File: config.mk
export PLATFORM = ihp-sg13g2
export DESIGN_NAME = pipe_ctrl_sequencer
export DESIGN_NICKNAME = d
export VERILOG_FILES = /design/src/rtl/pipe_ctrl_sequencer.sv
export SDC_FILE = /design/constraint.sdc
export NUM_CORES = 1
export LEC_CHECK = 0
export BUFFER_PORTS_ARGS = -buffer_cell sg13g2_buf_4
export CORE_AREA = 18 18 81 84
export CTS_BUF_LIST = sg13g2_buf_8
export DETAILED_ROUTE_END_ITERATION = 8
export DIE_AREA = 0 0 99 102
export SYNTH_ARGS = -nofsm -noshare
export SYNTH_HDL_FRONTEND = slang
export SYNTH_SLANG_ARGS = --single-unit
File: constraint.sdc
create_clock -name clk -period 1 [get_ports clk]
set_input_delay 0.1 -clock clk [delete_from_list [all_inputs] [get_ports clk]]
set_output_delay 0.1 -clock clk [all_outputs]
set_load 0.1 [all_outputs]
File: src/rtl/pipe_ctrl_sequencer.sv
// -----------------------------------------------------------------------------
// pipe_ctrl_sequencer
//
// Main control unit for the 8-bit, 4-stage (IF/ID, EX, MEM, WB) pipelined core.
// Decodes the opcode of the 16-bit instruction sitting in ID and drives the
// ID-stage datapath controls combinationally. Memory and writeback controls
// travel down an EX -> MEM -> WB shadow pipeline. Load-use stalls insert a
// bubble into EX, and flushes squash the EX slot. A RUN/DRAIN/HALTED state
// machine freezes fetch on HALT and lets older instructions retire before
// reporting halted.
//
// Optional build macro: PIPE_CTRL_PERF_EN adds saturating performance counters
// (perf_retired, perf_stalls, perf_flushes).
//
// Ports:
//   clk, reset        clock, asynchronous active-high reset
//   instr_ID[15:0]    instruction in ID, opcode = [15:12]
//   stall, flush      load-use stall / control-hazard flush
//   resume            one-cycle pulse that leaves HALTED
//   opcode, ImmSrc, ALUsrc, dir, is_unsigned, Branch, jump
//                     ID-stage controls (combinational)
//   MemRead_EX        load in EX (for the hazard unit)
//   MemRead_MEM, MemWrite_MEM, RegWrite_MEM, ResultSrc_MEM
//                     controls of the instruction in MEM
//   RegWrite_WB       writeback pending in WB
//   fetch_hold        freeze PC and IF/ID
//   halt              core halted (registered)
//   perf_*            event counters (PIPE_CTRL_PERF_EN only)
// -----------------------------------------------------------------------------
module pipe_ctrl_sequencer #(
    parameter int DRAIN_CYCLES = 3,
    parameter int CNT_W        = 16
) (
    input  logic        clk,
    input  logic        reset,
    input  logic [15:0] instr_ID,
    input  logic        stall,
    input  logic        flush,
    input  logic        resume,
    output logic [3:0]  opcode,
    output logic [1:0]  ImmSrc,
    output logic        ALUsrc,
    output logic        dir,
    output logic        is_unsigned,
    output logic        Branch,
    output logic        jump,
    output logic        MemRead_EX,
    output logic        MemRead_MEM,
    output logic        MemWrite_MEM,
    output logic        RegWrite_MEM,
    output logic        ResultSrc_MEM,
    output logic        RegWrite_WB,
    output logic        fetch_hold,
    output logic        halt
`ifdef PIPE_CTRL_PERF_EN
    ,
    output logic [CNT_W-1:0] perf_retired,
    output logic [CNT_W-1:0] perf_stalls,
    output logic [CNT_W-1:0] perf_flushes
`endif
);

    typedef enum logic [1:0] {
        S_RUN    = 2'b00,
        S_DRAIN  = 2'b01,
        S_HALTED = 2'b10
    } state_t;

    // Drain counter is loaded with DRAIN_CYCLES-1; keep at least one bit.
    localparam int DC_W = (DRAIN_CYCLES > 1) ? $clog2(DRAIN_CYCLES) : 1;
    localparam logic [DC_W-1:0] DC_LOAD = DC_W'(DRAIN_CYCLES - 1);

    // Bundle bit positions: {MemRead, MemWrite, RegWrite, ResultSrc}
    localparam int B_MR = 3;
    localparam int B_MW = 2;
    localparam int B_RW = 1;
    localparam int B_RS = 0;

    state_t          state_q, state_d;
    logic [DC_W-1:0] cnt_q, cnt_d;
    logic            halt_q, halt_d;
    logic [3:0]      ex_q, ex_d;
    logic [3:0]      mem_q, mem_d;
    logic            wb_rw_q, wb_rw_d;

    logic            dec_mr_s, dec_mw_s, dec_rw_s, dec_rs_s;
    logic            dec_alusrc_s, dec_br_s, dec_jmp_s, dec_halt_s;
    logic            dec_dir_s, dec_uns_s;
    logic [1:0]      dec_imm_s;
    logic [3:0]      dec_bundle_s;
    logic            run_s;
    logic            capture_s;

    // Only the opcode and bit 0 of the instruction matter to control.
    logic            unused_instr_bits;
    assign unused_instr_bits = ^instr_ID[11:1];

    assign run_s        = (state_q == S_RUN);
    assign dec_bundle_s = {dec_mr_s, dec_mw_s, dec_rw_s, dec_rs_s};
    // EX captures a real decode only while running and neither squashed nor stalled.
    assign capture_s    = run_s && !flush && !stall;

    // Opcode decode of the instruction in ID.
    always_comb begin
        dec_mr_s     = 1'b0;
        dec_mw_s     = 1'b0;
        dec_rw_s     = 1'b0;
        dec_rs_s     = 1'b0;
        dec_alusrc_s = 1'b0;
        dec_imm_s    = 2'b00;
        dec_br_s     = 1'b0;
        dec_jmp_s    = 1'b0;
        dec_dir_s    = 1'b0;
        dec_uns_s    = 1'b0;
        dec_halt_s   = 1'b0;
        case (instr_ID[15:12])
            4'h0, 4'h1, 4'h2, 4'h3, 4'h4: begin
                dec_rw_s = 1'b1;
            end
            4'h5: begin
                dec_rw_s  = 1'b1;
                dec_dir_s = instr_ID[0];
            end
            4'h6: begin
                dec_rw_s     = 1'b1;
                dec_alusrc_s = 1'b1;
            end
            4'h7: begin
                dec_rw_s  = 1'b1;
                dec_uns_s = instr_ID[0];
            end
            4'h8: begin
                dec_mr_s     = 1'b1;
                dec_rw_s     = 1'b1;
                dec_rs_s     = 1'b1;
                dec_alusrc_s = 1'b1;
            end
            4'h9: begin
                dec_mw_s     = 1'b1;
                dec_alusrc_s = 1'b1;
                dec_imm_s    = 2'b01;
            end
            4'hA, 4'hB: begin
                dec_br_s  = 1'b1;
                dec_imm_s = 2'b10;
            end
            4'hC: begin
                dec_jmp_s = 1'b1;
                dec_imm_s = 2'b11;
            end
            4'hF: begin
                dec_halt_s = 1'b1;
            end
            default: begin
                dec_rw_s = 1'b0;
            end
        endcase
    end

    // Shadow pipeline next values: bubble into EX unless a real capture.
    always_comb begin
        mem_d   = ex_q;
        wb_rw_d = mem_q[B_RW];
        if (capture_s) begin
            ex_d = dec_bundle_s;
        end else begin
            ex_d = 4'b0000;
        end
    end

    // RUN/DRAIN/HALTED next-state and drain countdown.
    always_comb begin
        state_d = state_q;
        cnt_d   = cnt_q;
        case (state_q)
            S_RUN: begin
                // A stalled HALT is retried next cycle; a flushed HALT is dropped.
                if (dec_halt_s && !stall && !flush) begin
                    state_d = S_DRAIN;
                    cnt_d   = DC_LOAD;
                end else begin
                    state_d = S_RUN;
                end
            end
            S_DRAIN: begin
                if (cnt_q == {DC_W{1'b0}}) begin
                    state_d = S_HALTED;
                end else begin
                    cnt_d = cnt_q - DC_W'(1);
                end
            end
            S_HALTED: begin
                if (resume) begin
                    state_d = S_RUN;
                end else begin
                    state_d = S_HALTED;
                end
            end
            default: begin
                state_d = S_RUN;
                cnt_d   = {DC_W{1'b0}};
            end
        endcase
        halt_d = (state_d == S_HALTED);
    end

    // State, drain counter and shadow pipeline registers.
    always_ff @(posedge clk or posedge reset) begin
        if (reset) begin
            state_q <= S_RUN;
            cnt_q   <= {DC_W{1'b0}};
            halt_q  <= 1'b0;
            ex_q    <= 4'b0000;
            mem_q   <= 4'b0000;
            wb_rw_q <= 1'b0;
        end else begin
            state_q <= state_d;
            cnt_q   <= cnt_d;
            halt_q  <= halt_d;
            ex_q    <= ex_d;
            mem_q   <= mem_d;
            wb_rw_q <= wb_rw_d;
        end
    end

    assign opcode        = instr_ID[15:12];
    assign ImmSrc        = dec_imm_s;
    assign ALUsrc        = dec_alusrc_s;
    assign dir           = dec_dir_s;
    assign is_unsigned   = dec_uns_s;
    assign Branch        = dec_br_s  & run_s;
    assign jump          = dec_jmp_s & run_s;
    assign MemRead_EX    = ex_q[B_MR];
    assign MemRead_MEM   = mem_q[B_MR];
    assign MemWrite_MEM  = mem_q[B_MW];
    assign RegWrite_MEM  = mem_q[B_RW];
    assign ResultSrc_MEM = mem_q[B_RS];
    assign RegWrite_WB   = wb_rw_q;
    // Fetch freezes in the same cycle the HALT is seen in ID.
    assign fetch_hold    = !run_s || dec_halt_s;
    assign halt          = halt_q;

`ifdef PIPE_CTRL_PERF_EN
    logic             ex_vld_q, ex_vld_d;
    logic             mem_vld_q, mem_vld_d;
    logic             wb_vld_q, wb_vld_d;
    logic [CNT_W-1:0] ret_q, ret_d;
    logic [CNT_W-1:0] stl_q, stl_d;
    logic [CNT_W-1:0] fls_q, fls_d;

    function automatic logic [CNT_W-1:0] sat_inc(input logic [CNT_W-1:0] v);
        if (&v) begin
            return v;
        end else begin
            return v + CNT_W'(1);
        end
    endfunction

    // Valid tag rides alongside the bundle; HALT itself does not retire.
    always_comb begin
        ex_vld_d  = capture_s && !dec_halt_s;
        mem_vld_d = ex_vld_q;
        wb_vld_d  = mem_vld_q;
        ret_d     = ret_q;
        stl_d     = stl_q;
        fls_d     = fls_q;
        if (state_q != S_HALTED) begin
            if (wb_vld_q) begin
                ret_d = sat_inc(ret_q);
            end else begin
                ret_d = ret_q;
            end
            if (stall && run_s) begin
                stl_d = sat_inc(stl_q);
            end else begin
                stl_d = stl_q;
            end
            if (flush) begin
                fls_d = sat_inc(fls_q);
            end else begin
                fls_d = fls_q;
            end
        end else begin
            ret_d = ret_q;
        end
    end

    // Valid tags and performance counters.
    always_ff @(posedge clk or posedge reset) begin
        if (reset) begin
            ex_vld_q  <= 1'b0;
            mem_vld_q <= 1'b0;
            wb_vld_q  <= 1'b0;
            ret_q     <= {CNT_W{1'b0}};
            stl_q     <= {CNT_W{1'b0}};
            fls_q     <= {CNT_W{1'b0}};
        end else begin
            ex_vld_q  <= ex_vld_d;
            mem_vld_q <= mem_vld_d;
            wb_vld_q  <= wb_vld_d;
            ret_q     <= ret_d;
            stl_q     <= stl_d;
            fls_q     <= fls_d;
        end
    end

    assign perf_retired = ret_q;
    assign perf_stalls  = stl_q;
    assign perf_flushes = fls_q;
`else
    logic [CNT_W-1:0] unused_cnt_w;
    assign unused_cnt_w = {CNT_W{1'b0}};
`endif

endmodule

* Yosys cells after proc, flatten, opt, wreduce, memory -nomap -nowiden
Index checks and enable logic that the tools add are counted.
W data, S select, Z words.
** Storage, ports and cells
- Register bits after elaboration :: 14
- Input port bits :: 21
- Output and inout port bits :: 19
- Logic and storage cells :: 61
** Cells by class
- Add/subtract/negate cells :: 1
- Equality and inequality tests :: 18
- Multiplexer cells :: 18
- Bitwise operators :: 3
- Reductions and logical operators :: 15
** Operators with widths (count)
- $eq A4 B4 Y1 const B :: 6
- $pmux W2 S3 :: 3
- $eq A4 B3 Y1 const B :: 4
- $mux W1 :: 10
- $reduce_or A9 Y1 :: 1
- $eq A4 B2 Y1 const B :: 2
- $mux W2 :: 4
- $eq A2 B2 Y1 const B :: 2
- $eq A4 B1 Y1 const B :: 1
- $logic_and A1 B1 Y1 :: 4
- $logic_not A2 Y1 :: 2
- $logic_not A4 Y1 :: 1
- $mux W4 :: 1
- $logic_not A1 Y1 :: 3
- $reduce_and A3 Y1 :: 1
- $reduce_or A3 Y1 :: 1
- $and A1 B1 Y1 :: 2
- $eq A2 B1 Y1 const B :: 1
- $ne A2 B1 Y1 const B :: 1
- $ne A2 B2 Y1 const B :: 1
- $reduce_or A2 Y1 :: 1
- $sub A2 B1 Y2 const B :: 1
- $logic_or A1 B1 Y1 :: 1
- $not A1 Y1 :: 1

* Longest topological paths before layout
Gate-level depths: netlist (run 1).
- Depth in word-level cells :: 7
- Gate-level depth with buffers :: 4
- Depth with buffers taken out :: 3

* Worst setup path before layout (run 1)
Ideal clock, no wire load.
- Path type :: reg-to-output
- From :: reg, netlist name halt
- To :: out fetch_hold
- Data arrival time :: 1065 ps
- Setup slack :: -165 ps
- Cell stages (with the launch flop) :: 3
- Cells stage by stage :: dfrbpq_1 nor2_1 nand2_1
** RTL lines
- end, declared :: RTL line 53 : output logic fetch_hold,

* Final worst setup path (run 1)
- From :: reg state_q[0]
- To :: out jump
** On the way
- Word-level cells in the longest chain between the ends :: 2
** RTL lines
- start, declared :: RTL line 79 : state_t state_q, state_d;
- start signal, assigned :: RTL line 217 : state_q <= state_d;
- $logic_not A2 Y1 :: RTL line 98 : assign run_s = (state_q == S_RUN);
- $and A1 B1 Y1 :: RTL line 232 : assign jump = dec_jmp_s & run_s;
- end, declared :: RTL line 46 : output logic jump,
Every way passes these cells.

==> impl_metrics.py, run 1 <==
metrics = {
    "critical_path": {
        "critical-path-top-delay-family": "simple AND/OR/NAND/NOR gates",
        "critical_path_required_ns": 0.90,
        "cpMaxStageDelayCell": "dfrbpq_1",
        "max_stage_delay_ns": 0.22,
        "cp_max_fo": 7,
        "path_buf_inv": 1,
        "cp-start-kind": "flip-flop",
        "crit_type": "reg -> out",
        "cp.arrival_ns": 0.82,
        "endpoint_kind": "output port",
        "path_cells": "nor2_2 -> and4_2 -> buf_4",
    },
    "sta": {
        "drv_slew": 0,
        "fmax_mhz": 1090,
        "setup_tns_ns": 0,
        "finClkSkew_ns": 0.00109,
        "setup_violations": 0,
        "finalCritPeriodShare_pct": 91.8,
        "timing.final.crit_period_ns": 0.918,
        "rsz0062_at_grt": "false",
        "slew_headroom_pct": 92.0,
        "holdWs_ns": 0.132,
        "hold_viol_final": 0,
        "drv_fanout": 0,
        "max_slew.worst_pin.slew_ns": 0.200,
    },
    "finish": {
        "fill_cells": 262,
        "antenna_cells": 0,
        "area_growth_syn_to_layout_pct": 45.7,
        "nets": 109,
        "layout-drive-gt1-share_pct": 44.8,
    },
    "clock_network": {
        "cts_max_path_buffers": 2,
        "clk_latency_ns": 0.12,
        "htreeDepth": 1,
        "cts_tree": "done",
        "root_buffer": "buf_8",
        "clk_pin_slew_ns": 0.02,
        "cts_buffers": 3,
        "cts_num_sinks": 11,
    },
    "floorplan": {
        "die_w_um": 99,
        "taps": 0,
        "dieArea_um2": 10100,
        "io_pins": 40,
        "initial_core_util_pct": 25.1,
        "coreArea_um2": 4010,
        "num_rows": 17,
        "dieHeight_um": 102,
    },
    "grt": {
        "use_metal4_pct": 0,
        "grt_pass1_wl_um": 3230,
        "gr-max-usage-layer": "Metal2",
        "grt_usage_pct": 2.94,
        "grt_util_metal2_pct": 7.10,
        "grt_pass1_vias": 507,
        "grt_use_metal3_pct": 4.87,
        "grt_max_degree": 9,
        "grt_overflow_total": 0,
        "antenna_found_initial": 0,
    },
    "synthesis": {
        "synth_cell_types": 22,
        "yosys_warnings": 1,
        "synth_area_per_cell_um2": 17.3,
        "syn-cell-area_um2": 1010,
        "synth_fp_nets": 79,
        "synthCells": 58,
        "ys_seq_area_share_pct": 53.6,
        "ys_ff_latch": 11,
    },
    "pwr": {
        "totalPowerFinal_uw": 1220,
        "worst_ir_drop_vdd_v": 0.00130,
        "p_per_area_nw_per_um2": 836,
        "leakagePower_uw": 0.170,
    },
    "job": {
        "max_cap_violations": 0,
    },
    "route": {
        "drc": 0,
        "drt_wl_total_um": 1940,
        "wl_per_cell_um": 22.3,
        "vias_per_cell": 5.32,
        "vias": 463,
        "drt_first_pass_iters": 4,
        "first_iter_violations": 21,
        "ant_nets": 0,
    },
    "placement": {
        "hpwl_um": 1660,
        "portBuffers": 28,
        "globalplace.congestion": 0.529,
    },
    "status": {
        "status": "completed",
    },
    "worst_hold_path": {
        "worstHoldPathType": "in -> reg",
    },
}
==> routing by layer <==
layer   routed length, um  up-vias
Metal3                958        0
Metal1                  -      258
Metal5                  0        -
Metal2                980      205
Metal4                  0        0
==> worst reg2reg max path: cells and delay by family (launching register included) <==
| kind | cells | stage delay [ns] |
|---|---|---|
| flops | 1 | 0.22 |
| compound gates | 1 | 0.12 |
| simple gates | 2 | 0.32 |
==> placed cells by master (no fill, tap or decap), drive strengths merged, types with 2 or more instances in the layout <==
cell | Yosys | final
nor4 | 2 | 2
or2 | 2 | 2
nand2b | 5 | 5
dfrbpq | 11 | 11
inv | 2 | 3
nand2 | 3 | 3
nand3b | 2 | 2
nor2 | 6 | 6
nor2b | 3 | 3
o21ai | 5 | 5
and4 | 2 | 2
and2 | 2 | 2
buf | 6 | 34
==> metrics by stage <==
step / area, um^2 / setup slack (ns) / util [%] / std cells
2_1_floorplan: 1020 / -0.0347 / - / 58
3_3_place_gp: 1380 / 0.154 / 34.5 / 83
3_5_place_dp: 1380 / 0.144 / 34.5 / 83
4_1_cts: 1460 / 0.0000739 / 36.4 / 87
5_1_grt: 1460 / 0.0332 / 36.5 / 87
6_report: 1460 / 0.0824 / 36.5 / 87
==> what timing repair did <==
item,CTS,global route
setup buffers,0,0
hold buffers,0,0
endpoints found under the setup margin,0,1
gates resized for setup,0,1
==> cell usage after synthesis <==
cell	instances	area, um^2
and2_1	2	18.1
and4_1	2	29.0
nor4_2	1	21.8
buf_1	5	36.3
nand3_1	1	9.07
buf_8	1	23.6
or2_1	2	18.1
inv_1	2	10.9
nor2_1	6	43.5
nor2b_1	3	27.2
xnor2_1	1	14.5
nand2_1	3	21.8
and3_1	1	12.7
dfrbpq_1	11	539
nand4_1	1	10.9
o21ai_1	5	45.4
nand3b_1	2	25.4
a21o_1	1	12.7
mux2_2	1	20.0
nor4_1	1	10.9
nand2b_1	5	45.4
a21oi_1	1	9.07
==> area by class of cell <==
type	instances	area [um^2]	area share (%)
sequential	11	541	36.9
timing repair buffer	31	428	29.2
multi-input combinational	39	408	27.9
clock buffer	3	70.8	4.83
inverter	2	10.9	0.743
clock inverter	1	5.44	0.372
==> path summary, 6_finish.rpt <==
kind                            slack, ns        from  cells past startpoint       end
worst max-delay path                 0.08  state_q[0]                      3      jump
min in group asynchronous            0.34       reset                      2   ex_q[2]
max in group asynchronous            0.49       reset                      3  cnt_q[0]
worst min-delay path                 0.13      resume                      2      halt
worst min register to register       0.19     ex_q[1]                      0  mem_q[1]
worst max register to register       0.23  state_q[0]                      3  cnt_q[1]
==> sequential cells by signal, summed over array words and instances, names as in the netlist <==
name,flops
ex_q,3
mem_q,3
cnt_q,2
RegWrite_WB,1
halt,1
state_q,1
==> where the power goes <==
group,total [uW],switching (uW),internal (uW)
combinational,238,156,82.5
clock,325,101,224
sequential,660,17.6,643
total,1220,275,949
==> cells by family (layout without fill, tap and decap cells) <==
| group | after synthesis | count (layout) | synth area share (%) |
|---|---|---|---|
| and+or+nand+nor | 30 | 30 | 29.2 |
| DFF | 11 | 11 | 53.6 |
| buffers and inverters | 8 | 37 | 7.04 |
| AOI/OAI and AO/OA | 7 | 7 | 6.68 |
| xor gates and xnor gates | 1 | 1 | 1.44 |
| muxes | 1 | 1 | 1.99 |
No activity file was read; power rests on OpenSTA's default activity.
==> run 2: changes to the inputs <==
- ABC_CLOCK_PERIOD_IN_PS: default -> 1000
- CORE_AREA: 18 18 81 84 -> 20 20 83 86
- DIE_AREA: 0 0 99 102 -> 0 0 103 106
- SETUP_SLACK_MARGIN: default -> 0.3
==> run 2 against run 1 <==
Sequential share of layout area decreased by 6.3 points. Power grew 4.4%. Combinational power is 24% higher. Utilization is 11 points higher. Clock power is essentially flat. Register-to-register slack about the same. Setup slack better by 0.13 ns. Routed wire length rose by 19%. Final cell count up 10%. Critical path depth stayed put. Worst hold slack got worse by 0.0016 ns. Largest power group unchanged.
==> impl_metrics.py, run 2 (synthesis results as in run 1) <==
metrics = {
    "route": {
        "vias_per_cell": 4.94,
        "ant_nets": 0,
        "drt_wl_total_um": 2310,
        "vias": 474,
        "drt_first_pass_iters": 3,
        "wl_per_cell_um": 24.1,
        "first_iter_violations": 59,
        "drc": 0,
    },
    "sta": {
        "fin_ws_ns": 0.213,
        "finClkSkew_ns": 0.000570,
        "timing.final.crit_period_ns": 0.787,
        "setup_violations": 0,
        "finalCritPeriodShare_pct": 78.7,
        "max_slew.worst_pin.slew_ns": 0.168,
        "hold_viol_final": 0,
        "drv_slew": 0,
        "rsz0062_at_grt": "true",
        "slew_headroom_pct": 93.3,
        "fmax_mhz": 1270,
        "drv_fanout": 0,
    },
    "finish": {
        "fill_cells": 230,
        "nets": 118,
        "final_common_cell": "buf_4",
        "layout-drive-gt1-share_pct": 56.3,
        "mostFrequentLayoutCells": "buf_4 (18), buf_1 (9), dfrbpq_1 (8), buf_8 (8)",
        "area_growth_syn_to_layout_pct": 77.1,
        "antenna_cells": 0,
        "final_cells": 96,
        "reg.largest.list": "ex_q x3, mem_q x3, cnt_q x2",
    },
    "pwr": {
        "seqPwrFrac_pct": 51.7,
        "p_sw_uw": 286,
        "sw_frac_of_total_pct": 22.4,
        "internal_power_uw": 991,
        "combPwrFrac_pct": 23.1,
        "leakagePower_uw": 0.143,
        "p_per_area_nw_per_um2": 718,
        "worst_ir_drop_vdd_v": 0.00718,
        "pwr-share-clk_pct": 25.2,
    },
    "placement": {
        "portBuffers": 28,
        "dp_slack_ns": 0.218,
        "globalplace.congestion": 0.569,
        "numPlacedInstances": 84,
        "hpwl_um": 1790,
    },
    "grt": {
        "antenna_found_initial": 0,
        "grt_overflow_total": 0,
        "grt_pass1_vias": 533,
        "grt_pass1_wl_um": 3660,
        "grt_max_degree": 9,
        "grt_usage_pct": 3.17,
    },
    "critical_path": {
        "cp_max_fo": 3,
        "cp.arrival_ns": 0.69,
        "cp-start-kind": "flip-flop",
        "cpMaxStageDelayCell": "and4_2",
        "path_buf_inv": 1,
        "path_cells": "nor2_2 -> and4_2 -> buf_16",
        "r2r_slack_ns": 0.22,
        "max_stage_delay_ns": 0.20,
        "crit_type": "reg -> out",
        "critical_path_required_ns": 0.90,
        "endpoint_kind": "output port",
        "critical-path-top-delay-family": "simple AND/OR/NAND/NOR gates",
    },
    "clock_network": {
        "htreeDepth": 1,
        "clk_latency_ns": 0.12,
        "cts_num_sinks": 11,
        "cts_tree": "done",
        "clk_pin_slew_ns": 0.02,
        "ctsHoldBuffers": 0,
        "cts_buffers": 3,
        "cts_max_path_buffers": 2,
        "root_buffer": "buf_8",
    },
    "worst_hold_path": {
        "worstHoldPathType": "in -> reg",
    },
    "floorplan": {
        "taps": 0,
        "die_w_um": 103,
        "dieArea_um2": 10900,
        "initial_core_util_pct": 26.6,
        "coreArea_um2": 3770,
        "io_pins": 40,
        "dieHeight_um": 106,
        "num_rows": 16,
    },
    "status": {
        "status": "completed",
    },
    "job": {
        "max_cap_violations": 0,
    },
}
run 2: changes by cell type in the layout (fill, tap and decap cells not counted), moves of 3 or more:
cell,previous run,this run
buf_1,3,9
buf_16,0,5
buf_2,0,3
buf_4,28,18
buf_8,3,8
run 2: final timing paths:
path / endpoint / cells after the start / startpoint
hold reg to reg: mem_q[2] / 0 / ex_q[2]
min in group asynchronous: mem_q[0] / 2 / reset
setup reg to reg: ex_q[1] / 4 / state_q[0]
max in group asynchronous: halt / 3 / reset
setup / recovery: jump / 3 / state_q[0]
hold / removal: halt / 2 / resume
run 2: layout make-up:
type | instances | area (um^2) | share of cell area [%]
clock inverter | 1 | 5.44 | 0.306
sequential | 11 | 544 | 30.6
timing repair buffer | 40 | 699 | 39.2
inverter | 2 | 10.9 | 0.612
multi-input combinational | 39 | 450 | 25.3
clock buffer | 3 | 70.8 | 3.98
run 2: routing by layer:
layer   vias to the layer above  global-route usage [%]  wire (um)
Metal1                      276                       -          -
Metal5                        -                       0          0
Metal4                        0                       0          0
Metal2                      198                    7.82       1220
Metal3                        0                    5.23       1090
run 2: stage by stage:
step           TNS, ns  utilization [%]  cell area (um^2)  hold slack (ns)  total power (uW)
2_1_floorplan  -0.0347                -              1070            0.181               840
3_3_place_gp         0             37.7              1420            0.184               909
3_5_place_dp         0             37.7              1420            0.184               913
4_1_cts              0             43.7              1650            0.128              1260
5_1_grt              0             47.2              1780            0.135              1320
6_report             0             47.2              1780            0.131              1280
run 2: worst reg2reg max path, stage delays in order (launching register included):
cell and delay [ns]:
dfrbpq_2 0.19, buf_2 0.10, nor4_2 0.19, buf_1 0.11, and2_1 0.07
run 2: what timing repair did:
action | CTS | global route
setup endpoints to repair | 13 | 16
setup buffers | 3 | 5
pin swaps | 8 | 6
resized for setup | 11 | 10
run 2: power groups by stage:
stage | Clock [uW] | Combinational (uW) | Sequential [uW]
detailed placement | 0 | 246 | 667
global route | 344 | 312 | 665
floorplan | 0 | 154 | 686
finish | 322 | 295 | 660
CTS | 329 | 273 | 661
global placement | 0 | 242 | 667
==> run 3: changes to the inputs <==
- ABC_AREA: default -> 1
- ABC_CLOCK_PERIOD_IN_PS: 1000 -> 800
- clock period: 1 -> 0.8 ns (I/O delays scaled with it)
==> run 3 against run 2 <==
Critical endpoint is now fetch_hold. Setup slack got worse by 0.20 ns. Largest power group unchanged. Largest cell class unchanged. Via count is 41% higher. Sequential power rose by 30%.
==> impl_metrics.py, run 3 <==
metrics = {
    "clock_network": {
        "clk_pin_slew_ns": 0.03,
        "clk_latency_ns": 0.12,
        "htreeDepth": 1,
        "root_buffer": "buf_8",
        "cts_buffers": 3,
        "cts_max_path_buffers": 2,
        "cts_tree": "done",
        "ctsHoldBuffers": 0,
        "cts_num_sinks": 11,
    },
    "pwr": {
        "leakagePower_uw": 0.123,
        "worst_ir_drop_vdd_v": 0.00949,
        "p_per_area_nw_per_um2": 821,
    },
    "sta": {
        "rsz0062_at_grt": "true",
        "timing.final.crit_period_ns": 0.786,
        "fmax_mhz": 1270,
        "drv_fanout": 0,
        "hold_viol_final": 0,
        "setup_tns_ns": 0,
        "max_slew.worst_pin.slew_ns": 0.174,
        "finClkSkew_ns": 0.000368,
        "setup_violations": 0,
        "fin_ws_ns": 0.0144,
        "finalCritPeriodShare_pct": 98.2,
        "drv_slew": 0,
        "slew_headroom_pct": 93.1,
    },
    "finish": {
        "reg.largest.list": "ex_q x3, mem_q x3, cnt_q x2",
        "antenna_cells": 0,
        "nets": 153,
        "utilization_pct": 62.6,
        "layout-drive-gt1-share_pct": 58.8,
        "area_growth_syn_to_layout_pct": 130,
        "finalInstanceArea_um2": 2360,
        "mostFrequentLayoutCells": "buf_1 (27), buf_8 (18), nand2_2 (12)",
        "final_common_cell": "buf_1",
    },
    "critical_path": {
        "max_stage_delay_ns": 0.20,
        "cp_max_fo": 3,
        "critical-path-top-delay-family": "buffers and inverters",
        "cp.arrival_ns": 0.71,
        "path_cells": "buf_8 -> nor2_2 -> o21ai_1 -> buf_8",
        "endpoint_kind": "output port",
        "cp_common_cell": "buf_8",
        "cp-start-kind": "flip-flop",
        "crit_type": "reg -> out",
        "critical_path_required_ns": 0.72,
        "path_buf_inv": 2,
        "cpMaxStageDelayCell": "dfrbpq_2",
    },
    "floorplan": {
        "io_pins": 40,
        "die_w_um": 103,
        "dieHeight_um": 106,
        "initial_core_util_pct": 27.2,
        "coreArea_um2": 3770,
        "dieArea_um2": 10900,
        "num_rows": 16,
        "taps": 0,
    },
    "job": {
        "max_cap_violations": 0,
    },
    "route": {
        "wl_per_cell_um": 25.3,
        "wl_metal2_um": 1770,
        "vias": 670,
        "first_iter_violations": 73,
        "ant_nets": 0,
        "wl_metal4_um": 103,
        "drc": 0,
        "vias_per_cell": 5.11,
        "drt_first_pass_iters": 4,
        "drt_wl_total_um": 3310,
        "dr_wl_metal3_um": 1440,
    },
    "grt": {
        "grt_pass1_vias": 655,
        "grt_max_degree": 8,
        "grt_overflow_total": 0,
        "grt_usage_pct": 3.84,
        "antenna_found_initial": 0,
        "grt_pass1_wl_um": 4430,
    },
    "synthesis": {
        "synth_area_per_cell_um2": 14.9,
        "yosys.area.top_type_share_pct": 52.5,
        "synthCells": 69,
        "yosys_warnings": 1,
        "syn-cell-area_um2": 1030,
        "synth_common_cells": "dfrbpq_1 (11), nand2_1 (11), inv_1 (9)",
        "ys_seq_area_share_pct": 52.5,
        "synth-main-ff-cell": "dfrbpq_1",
        "netlist_top_cells_area": "dfrbpq_1 (52%), nand2_1 (7.8%), nand3_1 (5.3%), inv_1 (4.8%), nand2_2 (4.2%)",
        "yosysTopAreaCell": "dfrbpq_1",
        "ys_ff_latch": 11,
        "synth_cell_types": 15,
        "synth_fp_nets": 90,
    },
    "placement": {
        "hpwl_um": 2040,
        "dpl_cell_area_um2": 1600,
        "portBuffers": 28,
        "globalplace.congestion": 0.570,
        "dp_slack_ns": 0.00789,
    },
    "status": {
        "status": "completed",
    },
    "worst_hold_path": {
        "worstHoldPathType": "in -> reg",
    },
}
-- run 3: worst paths after layout --
check	end	cells past startpoint	slack (ns)	startpoint
worst min-delay path	halt	3	0.17	resume
worst min register to register	mem_q[1]	0	0.19	ex_q[1]
worst max-delay path	fetch_hold	4	0.01	state_q[0]
worst max register to register	cnt_q[1]	7	0.02	halt
min in group asynchronous	RegWrite_WB	2	0.28	reset
max in group asynchronous	mem_q[2]	3	0.36	reset
-- run 3: what timing repair did --
item,CTS,global route
pin swaps,12,8
setup buffers,12,11
setup endpoints to repair,24,24
gates resized for setup,32,17
-- run 3: metal layers --
metal | vias to the layer above | GRT usage, % | share of wire, %
Metal5 | - | 0 | 0
Metal4 | 0 | 0 | 3.1
Metal3 | 16 | 6.16 | 43
Metal2 | 306 | 9.75 | 53
Metal1 | 348 | - | -
-- run 3: layout make-up --
cell class                 count  area [um^2]
clock buffer                   3         70.8
clock inverter                 1         5.44
fill                         185         1410
inverter                      11          107
multi-input combinational     42          446
sequential                    11          552
timing repair buffer          63         1180
-- run 3: logic make-up after synthesis --
logic type             after synthesis  synth area share (%)
DFF                                 11                  52.5
and+or+nand+nor                     36                  31.8
AOI/OAI and AO/OA                    6                  5.30
buffers and inverters               16                  10.4
-- run 3: report_power, final --
part           total, uW  internal (uW)  switching, uW
Sequential           857            821           35.9
Combinational        677            292            384
Clock                407            280            127
Total               1940           1390            547
-- run 3: worst min-delay path, delay by kind of cell --
kind	cells	cell delay, ns
and+or+nand+nor	1	0.06
buffers and inverters	1	0.06
AOI/OAI and AO/OA	1	0.05
-- run 3: through the flow --
step	total power, uW	std cells	hold WS (ns)
after CTS	1870	120	0.164
final	1940	131	0.167
after global placement	1320	104	0.184
after floorplan	1180	69	0.137
after global routing	2010	131	0.171
after detailed placement	1330	104	0.186
